## src/rtl/filtro_comparador_if.sv

```systemverilog
// Bus of the persistence filter / event counter.
//   q_in, clr                       : driven by the producer (master)
//   q_filt, rise_pulse, fall_pulse,
//   n_eventos                       : driven by the filter (slave)
interface filtro_comparador_if #(
    parameter int CNT_W = 8
);
    logic             q_in;
    logic             clr;
    logic             q_filt;
    logic             rise_pulse;
    logic             fall_pulse;
    logic [CNT_W-1:0] n_eventos;

    modport master (
        output q_in, clr,
        input  q_filt, rise_pulse, fall_pulse, n_eventos
    );

    modport slave (
        input  q_in, clr,
        output q_filt, rise_pulse, fall_pulse, n_eventos
    );
endinterface

```

## src/rtl/filtro_comparador.sv

```systemverilog
// Persistence (glitch) filter for the registered comparator result.
// The filtered level changes only after q_in has held the new level for N
// consecutive clocks; confirmed edges raise one-cycle pulses and confirmed
// rises are counted in a saturating counter.
// Ports:
//   clk   : system clock, rising edge
//   rst_n : synchronous active-low reset
//   bus   : filtro_comparador_if.slave (q_in, clr in; q_filt, rise_pulse,
//           fall_pulse, n_eventos out, all registered)
module filtro_comparador #(
    parameter int N     = 4,
    parameter int CNT_W = 8
) (
    input  logic                clk,
    input  logic                rst_n,
    filtro_comparador_if.slave  bus
);
    localparam int               CW       = $clog2(N + 1);
    localparam logic [CW-1:0]    N_C      = CW'(N);
    localparam logic [CW-1:0]    CNT_ZERO = {CW{1'b0}};
    localparam logic [CW-1:0]    CNT_ONE  = {{(CW-1){1'b0}}, 1'b1};
    localparam logic [CNT_W-1:0] EV_MAX   = {CNT_W{1'b1}};
    localparam logic [CNT_W-1:0] EV_ZERO  = {CNT_W{1'b0}};
    localparam logic [CNT_W-1:0] EV_ONE   = {{(CNT_W-1){1'b0}}, 1'b1};
    localparam bit               N_ES_UNO = (N == 1);

    typedef enum logic [1:0] {
        BAJO      = 2'b00,
        PEND_ALTO = 2'b01,
        ALTO      = 2'b10,
        PEND_BAJO = 2'b11
    } estado_t;

    estado_t          state_r, state_s;
    logic [CW-1:0]    cnt_r, cnt_s;
    logic [CW-1:0]    cnt_inc_s;
    logic             rise_s, fall_s;
    logic             q_filt_r, rise_pulse_r, fall_pulse_r;
    logic [CNT_W-1:0] n_eventos_r;

    assign cnt_inc_s = cnt_r + CNT_ONE;

    // Next-state and run-counter logic; a broken run always restarts from zero.
    always_comb begin
        state_s = state_r;
        cnt_s   = cnt_r;
        rise_s  = 1'b0;
        fall_s  = 1'b0;
        case (state_r)
            BAJO: begin
                if (bus.q_in) begin
                    if (N_ES_UNO) begin
                        state_s = ALTO;
                        cnt_s   = CNT_ZERO;
                        rise_s  = 1'b1;
                    end else begin
                        state_s = PEND_ALTO;
                        cnt_s   = CNT_ONE;
                    end
                end else begin
                    cnt_s = CNT_ZERO;
                end
            end
            PEND_ALTO: begin
                if (bus.q_in) begin
                    if (cnt_inc_s == N_C) begin
                        state_s = ALTO;
                        cnt_s   = CNT_ZERO;
                        rise_s  = 1'b1;
                    end else begin
                        cnt_s = cnt_inc_s;
                    end
                end else begin
                    state_s = BAJO;
                    cnt_s   = CNT_ZERO;
                end
            end
            ALTO: begin
                if (!bus.q_in) begin
                    if (N_ES_UNO) begin
                        state_s = BAJO;
                        cnt_s   = CNT_ZERO;
                        fall_s  = 1'b1;
                    end else begin
                        state_s = PEND_BAJO;
                        cnt_s   = CNT_ONE;
                    end
                end else begin
                    cnt_s = CNT_ZERO;
                end
            end
            PEND_BAJO: begin
                if (!bus.q_in) begin
                    if (cnt_inc_s == N_C) begin
                        state_s = BAJO;
                        cnt_s   = CNT_ZERO;
                        fall_s  = 1'b1;
                    end else begin
                        cnt_s = cnt_inc_s;
                    end
                end else begin
                    state_s = ALTO;
                    cnt_s   = CNT_ZERO;
                end
            end
            default: begin
                state_s = BAJO;
                cnt_s   = CNT_ZERO;
            end
        endcase
    end

    // State register, run counter and registered outputs.
    always_ff @(posedge clk) begin
        if (!rst_n) begin
            state_r      <= BAJO;
            cnt_r        <= CNT_ZERO;
            q_filt_r     <= 1'b0;
            rise_pulse_r <= 1'b0;
            fall_pulse_r <= 1'b0;
        end else begin
            state_r      <= state_s;
            cnt_r        <= cnt_s;
            // q_filt is 1 in both "high" states (stable or pending low).
            q_filt_r     <= (state_s == ALTO) || (state_s == PEND_BAJO);
            rise_pulse_r <= rise_s;
            fall_pulse_r <= fall_s;
        end
    end

    // Saturating event counter; clr takes priority over a coincident rise.
    always_ff @(posedge clk) begin
        if (!rst_n) begin
            n_eventos_r <= EV_ZERO;
        end else if (bus.clr) begin
            n_eventos_r <= EV_ZERO;
        end else if (rise_s && (n_eventos_r != EV_MAX)) begin
            n_eventos_r <= n_eventos_r + EV_ONE;
        end else begin
            n_eventos_r <= n_eventos_r;
        end
    end

    assign bus.q_filt     = q_filt_r;
    assign bus.rise_pulse = rise_pulse_r;
    assign bus.fall_pulse = fall_pulse_r;
    assign bus.n_eventos  = n_eventos_r;
endmodule

```

## src/flat_wrapper.sv

```systemverilog
// flat-port wrapper written by rule: the top's interface ports become plain ports
module filtro_comparador_flat 
#(
    parameter int N     = 4,
    parameter int CNT_W = 8
)
  (clk, rst_n, bus_q_in, bus_clr, bus_q_filt, bus_rise_pulse, bus_fall_pulse, bus_n_eventos);
  filtro_comparador_if #(.CNT_W(CNT_W)) bus_i ();
  input  logic clk;
  input  logic rst_n;
  input wire logic [$bits(bus_i.q_in)-1:0] bus_q_in;
  input wire logic [$bits(bus_i.clr)-1:0] bus_clr;
  output wire logic [$bits(bus_i.q_filt)-1:0] bus_q_filt;
  output wire logic [$bits(bus_i.rise_pulse)-1:0] bus_rise_pulse;
  output wire logic [$bits(bus_i.fall_pulse)-1:0] bus_fall_pulse;
  output wire logic [$bits(bus_i.n_eventos)-1:0] bus_n_eventos;
  assign bus_i.q_in = bus_q_in;
  assign bus_i.clr = bus_clr;
  assign bus_q_filt = bus_i.q_filt;
  assign bus_rise_pulse = bus_i.rise_pulse;
  assign bus_fall_pulse = bus_i.fall_pulse;
  assign bus_n_eventos = bus_i.n_eventos;
  filtro_comparador #(.N(N), .CNT_W(CNT_W)) u_core (.clk(clk), .rst_n(rst_n), .bus(bus_i));
endmodule
```

## config.mk

```make
export PLATFORM = ihp-sg13g2
export DESIGN_NAME = filtro_comparador_flat
export DESIGN_NICKNAME = d
export VERILOG_FILES = /design/src/rtl/filtro_comparador_if.sv /design/src/rtl/filtro_comparador.sv /design/src/flat_wrapper.sv
export SDC_FILE = /design/constraint.sdc
export NUM_CORES = 1
export LEC_CHECK = 0
export BUFFER_PORTS_ARGS = -buffer_cell sg13g2_buf_2
export CORE_MARGIN = 20
export CORE_UTILIZATION = 30
export DETAILED_ROUTE_END_ITERATION = 8
export PLACE_DENSITY = 0.59
export SLEW_MARGIN = 10
export SYNTH_ARGS = -nofsm -noshare
export SYNTH_HDL_FRONTEND = slang
export SYNTH_SLANG_ARGS = --single-unit
export TNS_END_PERCENT = 5
```

## constraint.sdc

```tcl
create_clock -name clk -period 1.3 [get_ports clk]
set_input_delay 0 -clock clk [delete_from_list [all_inputs] [get_ports clk]]
set_output_delay 0 -clock clk [all_outputs]
set_load 0.005 [all_outputs]
```

## Word level (Yosys, flattened, before mapping)

Index checks and enable logic that the tools add are counted.

- Flip-flop bits (word level): 16
- Input bits: 4
- Logic and storage cells: 38
- Output and inout port bits: 11

- Bitwise gates (word level): 2
- Mux-type cells: 16
- Add/sub/neg operators: 2
- Eq/ne operators: 7
- Reductions and logical operators: 5

Operator list:

| operator | count |
|---|---|
| $mux W2 | 6 |
| $pmux W3 S4 | 1 |
| $mux W3 | 3 |
| $add A8 B1 Y8 const B | 1 |
| $eq A2 B2 Y1 const B | 4 |
| $ne A8 B8 Y1 const B | 1 |
| $pmux W2 S4 | 1 |
| $mux W1 | 5 |
| $add A3 B1 Y3 const B | 1 |
| $eq A3 B3 Y1 const B | 1 |
| $reduce_or A3 Y1 | 1 |
| $eq A2 B1 Y1 const B | 1 |
| $logic_not A2 Y1 | 1 |
| $not A1 Y1 | 2 |
| $reduce_or A2 Y1 | 1 |
| $logic_and A1 B1 Y1 | 1 |
| $logic_or A1 B1 Y1 | 1 |

## Longest topological paths before layout

Gate-level depths: netlist of run 1.

- Word-level depth: 7
- Gate-level depth with buffers: 4
- Gate-level depth less buffers: 4

## Least setup slack after synthesis of run 1

OpenSTA, ideal clock, no wires.

- Path type: register to register
- Start: reg u_core.n_eventos_r[2] (netlist: u_core.bus.n_eventos[2])
- End: reg u_core.n_eventos_r[6] (netlist: u_core.bus.n_eventos[6])
- Clock period less this slack: 961 ps
- Required time: 1182 ps
- Path buffers: 0
- Arrival time: 842 ps
- Setup slack: 339 ps
- Library setup time: 118 ps
- Stages on the path, launching flop included: 5
- Path through: dfrbpq_1 nand4_1 nor4_2 a21o_1 and3_1

- Longest elaborated chain between the ends: 2
- Elaborated cells on any way between the ends: 3
- Those cells by class: 1 x add/sub; 1 x eq/ne; 1 x reduce/logical

Ends and longest elaborated chain:

| element | line | source |
|---|---|---|
| start: declaration | filtro_comparador.sv:39 | `logic [CNT_W-1:0] n_eventos_r;` |
| start signal: assignment | filtro_comparador.sv:138 | `n_eventos_r <= n_eventos_r + EV_ONE;` |
| start signal: assignment | filtro_comparador.sv:140 | `n_eventos_r <= n_eventos_r;` |
| parallel branches: the longest is 2 deep, another holds $add A8 B1 Y8 | - |  |

Parallel ways; which one is timed is not known.
A chain may end at the register's enable or synchronous reset.

## Worst setup path in the final report of run 1

Ends and elaborated chain as after synthesis.

==> summary.txt, run 1 <==
Die
  – Core area: approximately 0.0040 mm^2
  – Die W: ~110 um
  – Std-Cell Rows: 16
  – Die H: 106 um
  – Initial Util: between 30% and 40%
  – Die Area: ~0.011 mm^2
  – Tap cells: 0
  – Io pins: 15

Hold path
  – HP Class: input pin to register

Timing
  – FMAX: between 900 and 1000 MHz
  – RSZ-0062 raised after global routing: no
  – Max-fanout violation count: 0
  – Final setup viols: 0
  – Slew Viols, Final: 0
  – Period utilization: between 80% and 90%
  – Relative max-transition margin: 87.1%
  – Setup_tns: 0 ns
  – Fin. Hold Viols: 0
  – Clock Skew: between 0.006 and 0.007 ns
  – Tightest Pin Transition: around 0.32 ns
  – Min cycle time layout: ~1.1 ns

Synthesis
  – Synth Register Bits: 15
  – Cell taking the most area after synthesis: dfrbpq_1
  – Post-synth top flop: dfrbpq_1
  – Synth warn: 1
  – Netlist cell types: 24
  – Synth Cell Area: approximately 0.0013 mm^2
  – Yosys top cell area share: 55.5%
  – Synth top cells by count: 15 x dfrbpq_1, 8 x nand2_1, 6 x nor3_1
  – Ranking of synthesized cells by area: dfrbpq_1 55%, and3_1 4.8%, nand2_1 4.4%
  – Sequential fraction of the synthesis area: a little under three fifths
  – Mapped Cells: 75
  – Most common cell in the netlist: dfrbpq_1
  – Post-Synthesis Mean Instance Area: around 18 um^2

Layout
  – Layout Nets: 116
  – Share of cells above drive strength 1: about a fifth
  – Antenna diodes: 0
  – Fillcell total: around 260
  – Synth-to-layout area growth: 23.6%

Place
  – Number of port buffers: 14
  – Placer Congestion: a little under 0.5
  – Post-DP HPWL: roughly 1.7 mm

Clock tree
  – CTS tree: built
  – Htree depth: 2
  – CTS clock-pin slew for the worst setup and hold paths: approximately 0.050 ns
  – Clock Tree Buf Depth: 2
  – Clk Latency, worst-skew pair: 0.18 ns
  – CTS Buf Count: 5
  – Root buf cell: buf_2
  – Post CTS Setup Buffer Count: 0
  – Sink Count: 15

Route
  – Routed Metal3 length: roughly 1.0 mm
  – Pre-antenna DRT Iters: 3
  – Wire per inst: 20.0 um
  – Total number of vias: 602
  – Routed Metal4 length: around 28 um
  – DRC: 0
  – Wl on Metal2: around 1.2 mm
  – ANT nets after route: 0
  – Via density: 5.42
  – 1st-iter DRT viols: 32
  – Routed WL: 2.22 mm
  – Highest Signal Layer: Metal4

Critical path
  – Worst Path Arrival: 1.15 ns
  – CP startpoint kind: register
  – Required time of the critical path: around 1.4 ns
  – CP Max Fanout: 7
  – Worst setup EP type: register
  – Critical setup path kind: register to register

Global routing
  – Total GRT Usage: approximately 3.0%
  – Total gr overflow: 0
  – Largest net degree at the start of global routing: 9
  – Number of global-route vias before repair: about 560
  – Initial antenna violation count: 0
  – First-pass GRT wire length: 3.30 mm

Pwr
  – Peak supply drop: ~0.0031 V
  – Pwr/cell area: 511 mW/mm^2
  – Pleak: 152 nW
  – Total power: 836 uW

Run status
  – Status: finished, final reports clean

Flow run
  – Max_cap viols: 0
-- metrics by stage --
step           worst slack, ns  cells  hold WS [ns]  util, %  instance area [um^2]
3_3_place_gp             0.277    103         0.163     38.8                  1550
3_5_place_dp             0.242    103         0.160     38.8                  1550
5_1_grt                  0.117    111        0.0471     40.9                  1640
4_1_cts                  0.211    111        0.0453     40.9                  1640
6_report                 0.213    111        0.0555     40.9                  1640
2_1_floorplan            0.339     89        0.0597        -                  1430
-- cells in the final DEF, fill, tap and decap left out --
master and n:
nand2_1 8, nor4_2 1, and2_1 3, buf_2 19, dlygate4sd3_1 2, tiehi 15
o21ai_1 2, a21oi_1 4, inv_1 4, nand4_1 4, xnor2_1 1, dfrbpq_1 15
nor3_1 6, a21o_1 1, nand2b_2 1, mux2_1 1, nor4_1 2, nand2b_1 2
nor2b_1 4, and3_1 5, nand3_1 3, and4_1 1, xor2_1 1, or2_2 1
nor2_1 4, nand2_2 1
-- registers in the layout, summed over array words and instances, names as in the netlist --
signal	flops
u_core.bus.fall_pulse	1
u_core.bus.rise_pulse	1
u_core.bus.n_eventos	8
u_core.cnt_r	3
u_core.state_r	2
-- worst max-delay path: stages, from the launching register on --
cell and delay (ns):
dfrbpq_1 0.23, nand4_1 0.18, nor4_2 0.27, a21o_1 0.18
and3_1 0.11
-- layout make-up --
cell class / instances / area, um^2 / share of cell area [%]
clock inverters: 1 / 5.44 / 0.333
tie cells: 15 / 109 / 6.65
inverters: 3 / 16.3 / 0.998
flip-flops and latches: 15 / 735 / 44.9
repair buffers: 16 / 160 / 9.76
clock buffers: 5 / 45.4 / 2.77
multi-input cells: 56 / 566 / 34.6
-- cells by family (layout without fill, tap and decap cells) --
group	Yosys count	after routing	share of synthesized area (%)
XOR/XNOR	2	2	2.19
other	1	15	0.548
flip-flops	15	15	55.5
AO/OA/AOI/OAI	7	7	5.07
AND/OR/NAND/NOR	46	46	34.1
buffers and inverters	3	25	1.23
multiplexers	1	1	1.37
-- where the power goes --
group          internal, mW  total, mW  switching, mW
Clock                0.0783      0.184          0.105
Combinational        0.0102     0.0253         0.0151
Sequential            0.625      0.627        0.00176
-- path summary, 6_finish.rpt --
path | from | to | slack [ns] | cells past startpoint
worst max register to register | u_core.bus.n_eventos[2]$_SDFFE_PP0P_ | u_core.bus.n_eventos[6]$_SDFFE_PP0P_ | 0.21 | 4
worst max-delay path | u_core.bus.n_eventos[2]$_SDFFE_PP0P_ | u_core.bus.n_eventos[6]$_SDFFE_PP0P_ | 0.21 | 4
worst min register to register | u_core.cnt_r[2]$_SDFF_PN0_ | u_core.cnt_r[2]$_SDFF_PN0_ | 0.29 | 2
worst min-delay path | bus_clr | u_core.bus.n_eventos[6]$_SDFFE_PP0P_ | 0.06 | 3
-- layer usage --
layer | up-vias | track usage, %
Metal1 | 331 | -
Metal2 | 263 | 7.09
Metal5 | - | 0
Metal4 | 0 | 0
Metal3 | 8 | 5.08
-- what timing repair did --
item,in CTS,in global routing
endpoints found under the hold margin,2,0
hold buffers,2,0
gates resized for setup,0,0
setup endpoints to repair,0,0
Note: power is estimated with default switching activity, not from simulation.
==> run 2: changes to the inputs <==
- ABC_AREA: not set -> 1
- PLACE_DENSITY: 0.59 -> 0.61
- clock period: 1.3 -> 0.9 ns (I/O delays scaled with it)
==> summary.txt, run 2 <==
Run status
  – Status: finished with violations
  – Failing checks: setup timing

Critical path
  – CP Max Fanout: 6
  – WP depth: 7
  – WP buf/inv: 1
  – Critical-path top delay cell: dfrbpq_1
  – Worst Path Arrival: around 1 ns
  – CP Cell Sequence: nand3_1 -> nor3_2 -> nand4_1 -> buf_4 -> nand2_2 -> nand2_1 -> a21oi_2
  – Critical setup path kind: register to register
  – Delay-heaviest family, CP: simple AND/OR/NAND/NOR gates
  – R2R cell count: 7
  – Worst setup EP type: register
  – CP startpoint kind: register
  – Critical path's largest stage delay: about 0.19 ns
  – Required time of the critical path: 0.96 ns

Flow run
  – Max_cap viols: 0

Synthesis
  – Synth warn: 1
  – Ranking of synthesized cells by area: dfrbpq_1 55%, nor2_1 6.5%, nand2_1 6.0%
  – Most common cell in the netlist: dfrbpq_1
  – Synth Register Bits: 15
  – Cell taking the most area after synthesis: dfrbpq_1
  – Mapped Cells: 84
  – Synth Cell Area: between 0.001 and 0.0015 mm^2
  – Yosys top cell area share: 55.0%
  – Sequential fraction of the synthesis area: a little under three fifths
  – Synth top cells by count: 15 x dfrbpq_1, 12 x nor2_1, 11 x nand2_1
  – Netlist cell types: 18
  – Post-synth top flop: dfrbpq_1
  – Post-Synthesis Mean Instance Area: between 15 and 20 um^2

Timing
  – Final setup viols: 7
  – Hold slack: 0.0245 ns
  – Slew Viols, Final: 0
  – Period utilization: 106%
  – Relative max-transition margin: between 90% and 100%
  – Clock Skew: ~0.0055 ns
  – FMAX: approximately 1000 MHz
  – Max-fanout violation count: 0
  – Tightest Pin Transition: approximately 0.19 ns
  – Setup_tns: -0.323 ns
  – Fin. Hold Viols: 0
  – Setup ws final: -0.0562 ns
  – RSZ-0062 raised after global routing: yes
  – Min cycle time layout: 0.956 ns

Global routing
  – Total GRT Usage: roughly 3.3%
  – Largest net degree at the start of global routing: 9
  – Total gr overflow: 0
  – Number of global-route vias before repair: ~680
  – Initial antenna violation count: 0
  – First-pass GRT wire length: 3.84 mm

Pwr
  – Pwr/cell area: 672 mW/mm^2
  – Total power: roughly 1.2 mW
  – Peak supply drop: about 0.0037 V
  – Pleak: about 140 nW

Clock tree
  – Root buf cell: buf_2
  – Clock Tree Buf Depth: 2
  – Htree depth: 2
  – CTS tree: built
  – Sink Count: 15
  – Clk Latency, worst-skew pair: between 0.15 and 0.2 ns
  – CTS clock-pin slew for the worst setup and hold paths: 0.05 ns
  – CTS Buf Count: 5

Route
  – DRC: 0
  – ANT nets after route: 0
  – Routed Metal4 length: ~41 um
  – Wire per inst: between 15 and 20 um
  – Total number of vias: approximately 630
  – Routed WL: 2.26 mm
  – Via density: roughly 4.6
  – Routed Metal3 length: 905 um
  – 1st-iter DRT viols: 24
  – Pre-antenna DRT Iters: 4
  – Wl on Metal2: about 1.3 mm

Die
  – Std-Cell Rows: 16
  – Tap cells: 0
  – Die W: around 110 um
  – Die Area: between 0.01 and 0.015 mm^2
  – Io pins: 15
  – Die H: ~110 um
  – Core area: between 0.004 and 0.005 mm^2
  – Initial Util: between 30% and 40%

Hold path
  – HP Class: input pin to register
  – Hold depth: 3

Layout
  – Post-route cell area: approximately 0.0018 mm^2
  – Final core utilization: 44.9%
  – Antenna diodes: 0
  – Commonest non-fill, non-tap cells in the layout: 19 x buf_2, 15 x dfrbpq_1, 15 x tiehi
  – Share of cells above drive strength 1: 24.4%
  – Layout Nets: between 100 and 150
  – Commonest non-fill, non-tap cell in the layout: buf_2
  – Largest register FFs: 8
  – Synth-to-layout area growth: 34.6%

Place
  – Post-DP HPWL: about 1.7 mm
  – Number of port buffers: 14
  – Placed Area: 0.00165 mm^2
  – Placer Congestion: approximately 0.47
[run 2: path summary, 6_finish.rpt]
check | from | end | slack [ns]
max reg2reg | u_core.bus.n_eventos[2]$_SDFFE_PP0P_ | u_core.bus.n_eventos[2]$_SDFFE_PP0P_ | -0.06
min reg2reg | u_core.cnt_r[2]$_SDFF_PN0_ | u_core.cnt_r[2]$_SDFF_PN0_ | 0.29
min | rst_n | u_core.bus.rise_pulse$_SDFF_PN0_ | 0.02
max | u_core.bus.n_eventos[2]$_SDFFE_PP0P_ | u_core.bus.n_eventos[2]$_SDFFE_PP0P_ | -0.06
[run 2: cell families (layout without fill, tap and decap cells)]
kind of cell / count (synthesis) / count (layout) / share of synthesized area (%)
other cells: 1 / 15 / 0.543
flops: 15 / 15 / 55.0
buf+inv: 12 / 49 / 5.84
xor+xnor: 4 / 4 / 4.35
compound gates: 10 / 10 / 7.07
simple gates: 42 / 42 / 27.2
[run 2: where the power goes]
group,switching (mW),total (mW),internal [mW]
Combinational,0.0222,0.0385,0.0162
Clock,0.151,0.264,0.113
Sequential,0.00209,0.905,0.903
[run 2: layout make-up]
cell class / instances / area, um^2
fill: 250 / 2210
sequential: 15 / 735
multi-input combinational: 56 / 544
timing repair buffer: 32 / 292
tie: 15 / 109
inverter: 11 / 67.1
clock buffer: 5 / 45.4
clock inverter: 1 / 5.44
[run 2: worst register-to-register path: stages (launching register included)]
cell and delay (ns):
dfrbpq_1 0.19, nand3_1 0.11, nor3_2 0.10, nand4_1 0.13, buf_4 0.12, nand2_2 0.05, nand2_1 0.07, a21oi_2 0.06
[run 2: metal layers]
layer	track usage [%]	vias up	share of wire, %
Metal1	-	367	-
Metal5	0	-	0
Metal4	0	0	1.8
Metal2	9.01	251	58
Metal3	4.72	9	40
[run 2: metrics by stage]
stage                     instances  setup slack, ns
after CTS                       135          -0.0604
after floorplan                  98          -0.0845
after global routing            135           -0.135
after global placement          124          -0.0331
final                           135          -0.0562
after detailed placement        124          -0.0543
[run 2: what timing repair did]
action | in CTS | in global routing
hold buffers | 3 | 0
hold endpoints to repair | 2 | 0
gates resized for setup | 4 | 4
pin swaps | 2 | 1
endpoints found under the setup margin | 8 | 8
setup buffers | 2 | 0
==> run 3: changes to the inputs <==
- SKIP_CTS_REPAIR_TIMING: not set -> 1
==> summary.txt, run 3 (same netlist as run 2, synthesis figures left out) <==
Global routing
  – Initial antenna violation count: 0
  – Total GRT Usage: 3.09%
  – First-pass GRT wire length: approximately 3.6 mm
  – Total gr overflow: 0
  – Number of global-route vias before repair: 648
  – Largest net degree at the start of global routing: 9

Clock tree
  – Clock Tree Buf Depth: 2
  – Sink Count: 15
  – Root buf cell: buf_2
  – CTS tree: built
  – CTS Buf Count: 5
  – Clk Latency, worst-skew pair: roughly 0.18 ns
  – CTS clock-pin slew for the worst setup and hold paths: around 0.050 ns
  – Htree depth: 2

Pwr
  – Comb power frac: between 3 and 4%
  – Int Pwr: 1.03 mW
  – Sequential share of power: 74.9%
  – Clock power frac: around 22%
  – Peak supply drop: 0.00517 V
  – Sw Pwr: approximately 180 uW
  – Pwr/cell area: just under 700 mW/mm^2
  – Pleak: 145 nW
  – Sw frac: between 10 and 15%
  – Total power: approximately 1.2 mW

Layout
  – Layout Nets: 139
  – Largest register FFs: 8
  – Synth-to-layout area growth: 33.8%
  – Area of the multi-input gates: 541 um^2
  – Fillcell total: between 200 and 300
  – Antenna diodes: 0
  – Commonest non-fill, non-tap cell in the layout: buf_2
  – Commonest non-fill, non-tap cells in the layout: 19 x buf_2, 15 x dfrbpq_1, 15 x tiehi
  – FF+latch area: ~730 um^2
  – Post-route cell area: 0.00179 mm^2
  – Share of cells above drive strength 1: about a quarter

Route
  – Highest Signal Layer: Metal4
  – Pre-antenna DRT Iters: 4
  – Via density: around 4.6
  – 1st-iter DRT viols: 22
  – Routed Metal3 length: roughly 900 um
  – Routed WL: approximately 2.3 mm
  – DRC: 0
  – ANT nets after route: 0
  – Routed Metal4 length: between 20 and 30 um
  – Total number of vias: between 600 and 700
  – Wl on Metal2: approximately 1.4 mm
  – Wire per inst: roughly 17 um

Critical path
  – Worst setup EP type: register
  – Critical setup path kind: register to register
  – CP startpoint kind: register
  – Critical path's largest stage delay: 0.19 ns
  – CP Cell Sequence: nand3_1 -> nor3_2 -> nand4_1 -> buf_4 -> nand2_2 -> nand2_1 -> a21oi_2
  – CP Max Fanout: 6
  – Required time of the critical path: approximately 0.96 ns
  – Worst Path Arrival: 1.05 ns
  – Delay-heaviest family, CP: simple AND/OR/NAND/NOR gates
  – Setup crit start: u_core.bus.n_eventos[2]$_SDFFE_PP0P_
  – Critical-path top delay cell: dfrbpq_1
  – Reg-to-Reg Start: u_core.bus.n_eventos[2]$_SDFFE_PP0P_
  – WP buf/inv: 1

Hold path
  – HP Start: bus_q_in
  – HP Class: input pin to register

Place
  – Placer Congestion: ~0.47
  – Pre-CTS setup slack: -0.0543 ns
  – Placed Area: 0.00165 mm^2
  – Post-DP HPWL: 1.75 mm
  – Number of port buffers: 14

Die
  – Initial Util: 33.3%
  – Tap cells: 0
  – Die W: 107 um
  – Core area: ~0.0040 mm^2
  – Std-Cell Rows: 16
  – Io pins: 15
  – Die H: ~110 um
  – Die Area: between 0.01 and 0.015 mm^2

Run status
  – Status: finished with violations
  – Failing checks: setup timing

Timing
  – RSZ-0062 raised after global routing: yes
  – Final setup viols: 7
  – Setup ws final: -0.0819 ns
  – Tightest Pin Transition: approximately 0.18 ns
  – Setup_tns: -0.490 ns
  – Clock Skew: 0.00689 ns
  – Slew Viols, Final: 0
  – Hold slack: 0.0347 ns
  – Relative max-transition margin: around 93%
  – FMAX: ~1000 MHz
  – Max-fanout violation count: 0
  – Period utilization: 109%
  – Fin. Hold Viols: 0
  – Min cycle time layout: slightly below 1 ns

Flow run
  – Max_cap viols: 0
==> run 3: cell count changes in the layout (fill, tap and decap cells not counted) <==
cell,delta
buf_1,-1
nor2_2,-1
nor2_1,+1
==> run 3: final timing paths <==
check	slack (ns)	cells past startpoint	end
worst min register to register	0.29	2	u_core.cnt_r[2]$_SDFF_PN0_
worst max register to register	-0.08	7	u_core.bus.n_eventos[2]$_SDFFE_PP0P_
worst max-delay path	-0.08	7	u_core.bus.n_eventos[2]$_SDFFE_PP0P_
worst min-delay path	0.03	3	u_core.bus.fall_pulse$_SDFF_PP0_
==> run 3: area by class of cell <==
| cell class | count | area share [%] |
|---|---|---|
| tie | 15 | 6.09 |
| clock buffer | 5 | 2.54 |
| clock inverter | 1 | 0.305 |
| timing repair buffer | 31 | 15.9 |
| multi-input combinational | 56 | 30.3 |
| sequential | 15 | 41.1 |
| inverter | 11 | 3.76 |
==> run 3: through the flow <==
stage               cells  util [%]
floorplan              98         -
detailed placement    124      41.2
finish                134      44.6
global placement      124      41.2
global route          134      44.6
CTS                   130      42.5
==> run 3: power by group through the flow <==
| stage | sequential [mW] | clock [mW] | combinational [mW] |
|---|---|---|---|
| after floorplan | 0.918 | 0 | 0.0190 |
| after global placement | 0.918 | 0 | 0.0290 |
| after detailed placement | 0.918 | 0 | 0.0292 |
| after CTS | 0.904 | 0.284 | 0.0293 |
| after global routing | 0.902 | 0.318 | 0.0445 |
| final | 0.905 | 0.265 | 0.0386 |
==> run 3: metal layers <==
metal   GRT usage, %  up-vias
Metal5             0        -
Metal4             0        0
Metal3          4.52        4
Metal2          8.32      247
Metal1             -      366
==> run 3: worst register-to-register path: stages, from the launching register on <==
cell	delay (ns)
dfrbpq_1	0.19
nand3_1	0.11
nor3_2	0.10
nand4_1	0.14
buf_4	0.13
nand2_2	0.05
nand2_1	0.07
a21oi_2	0.06
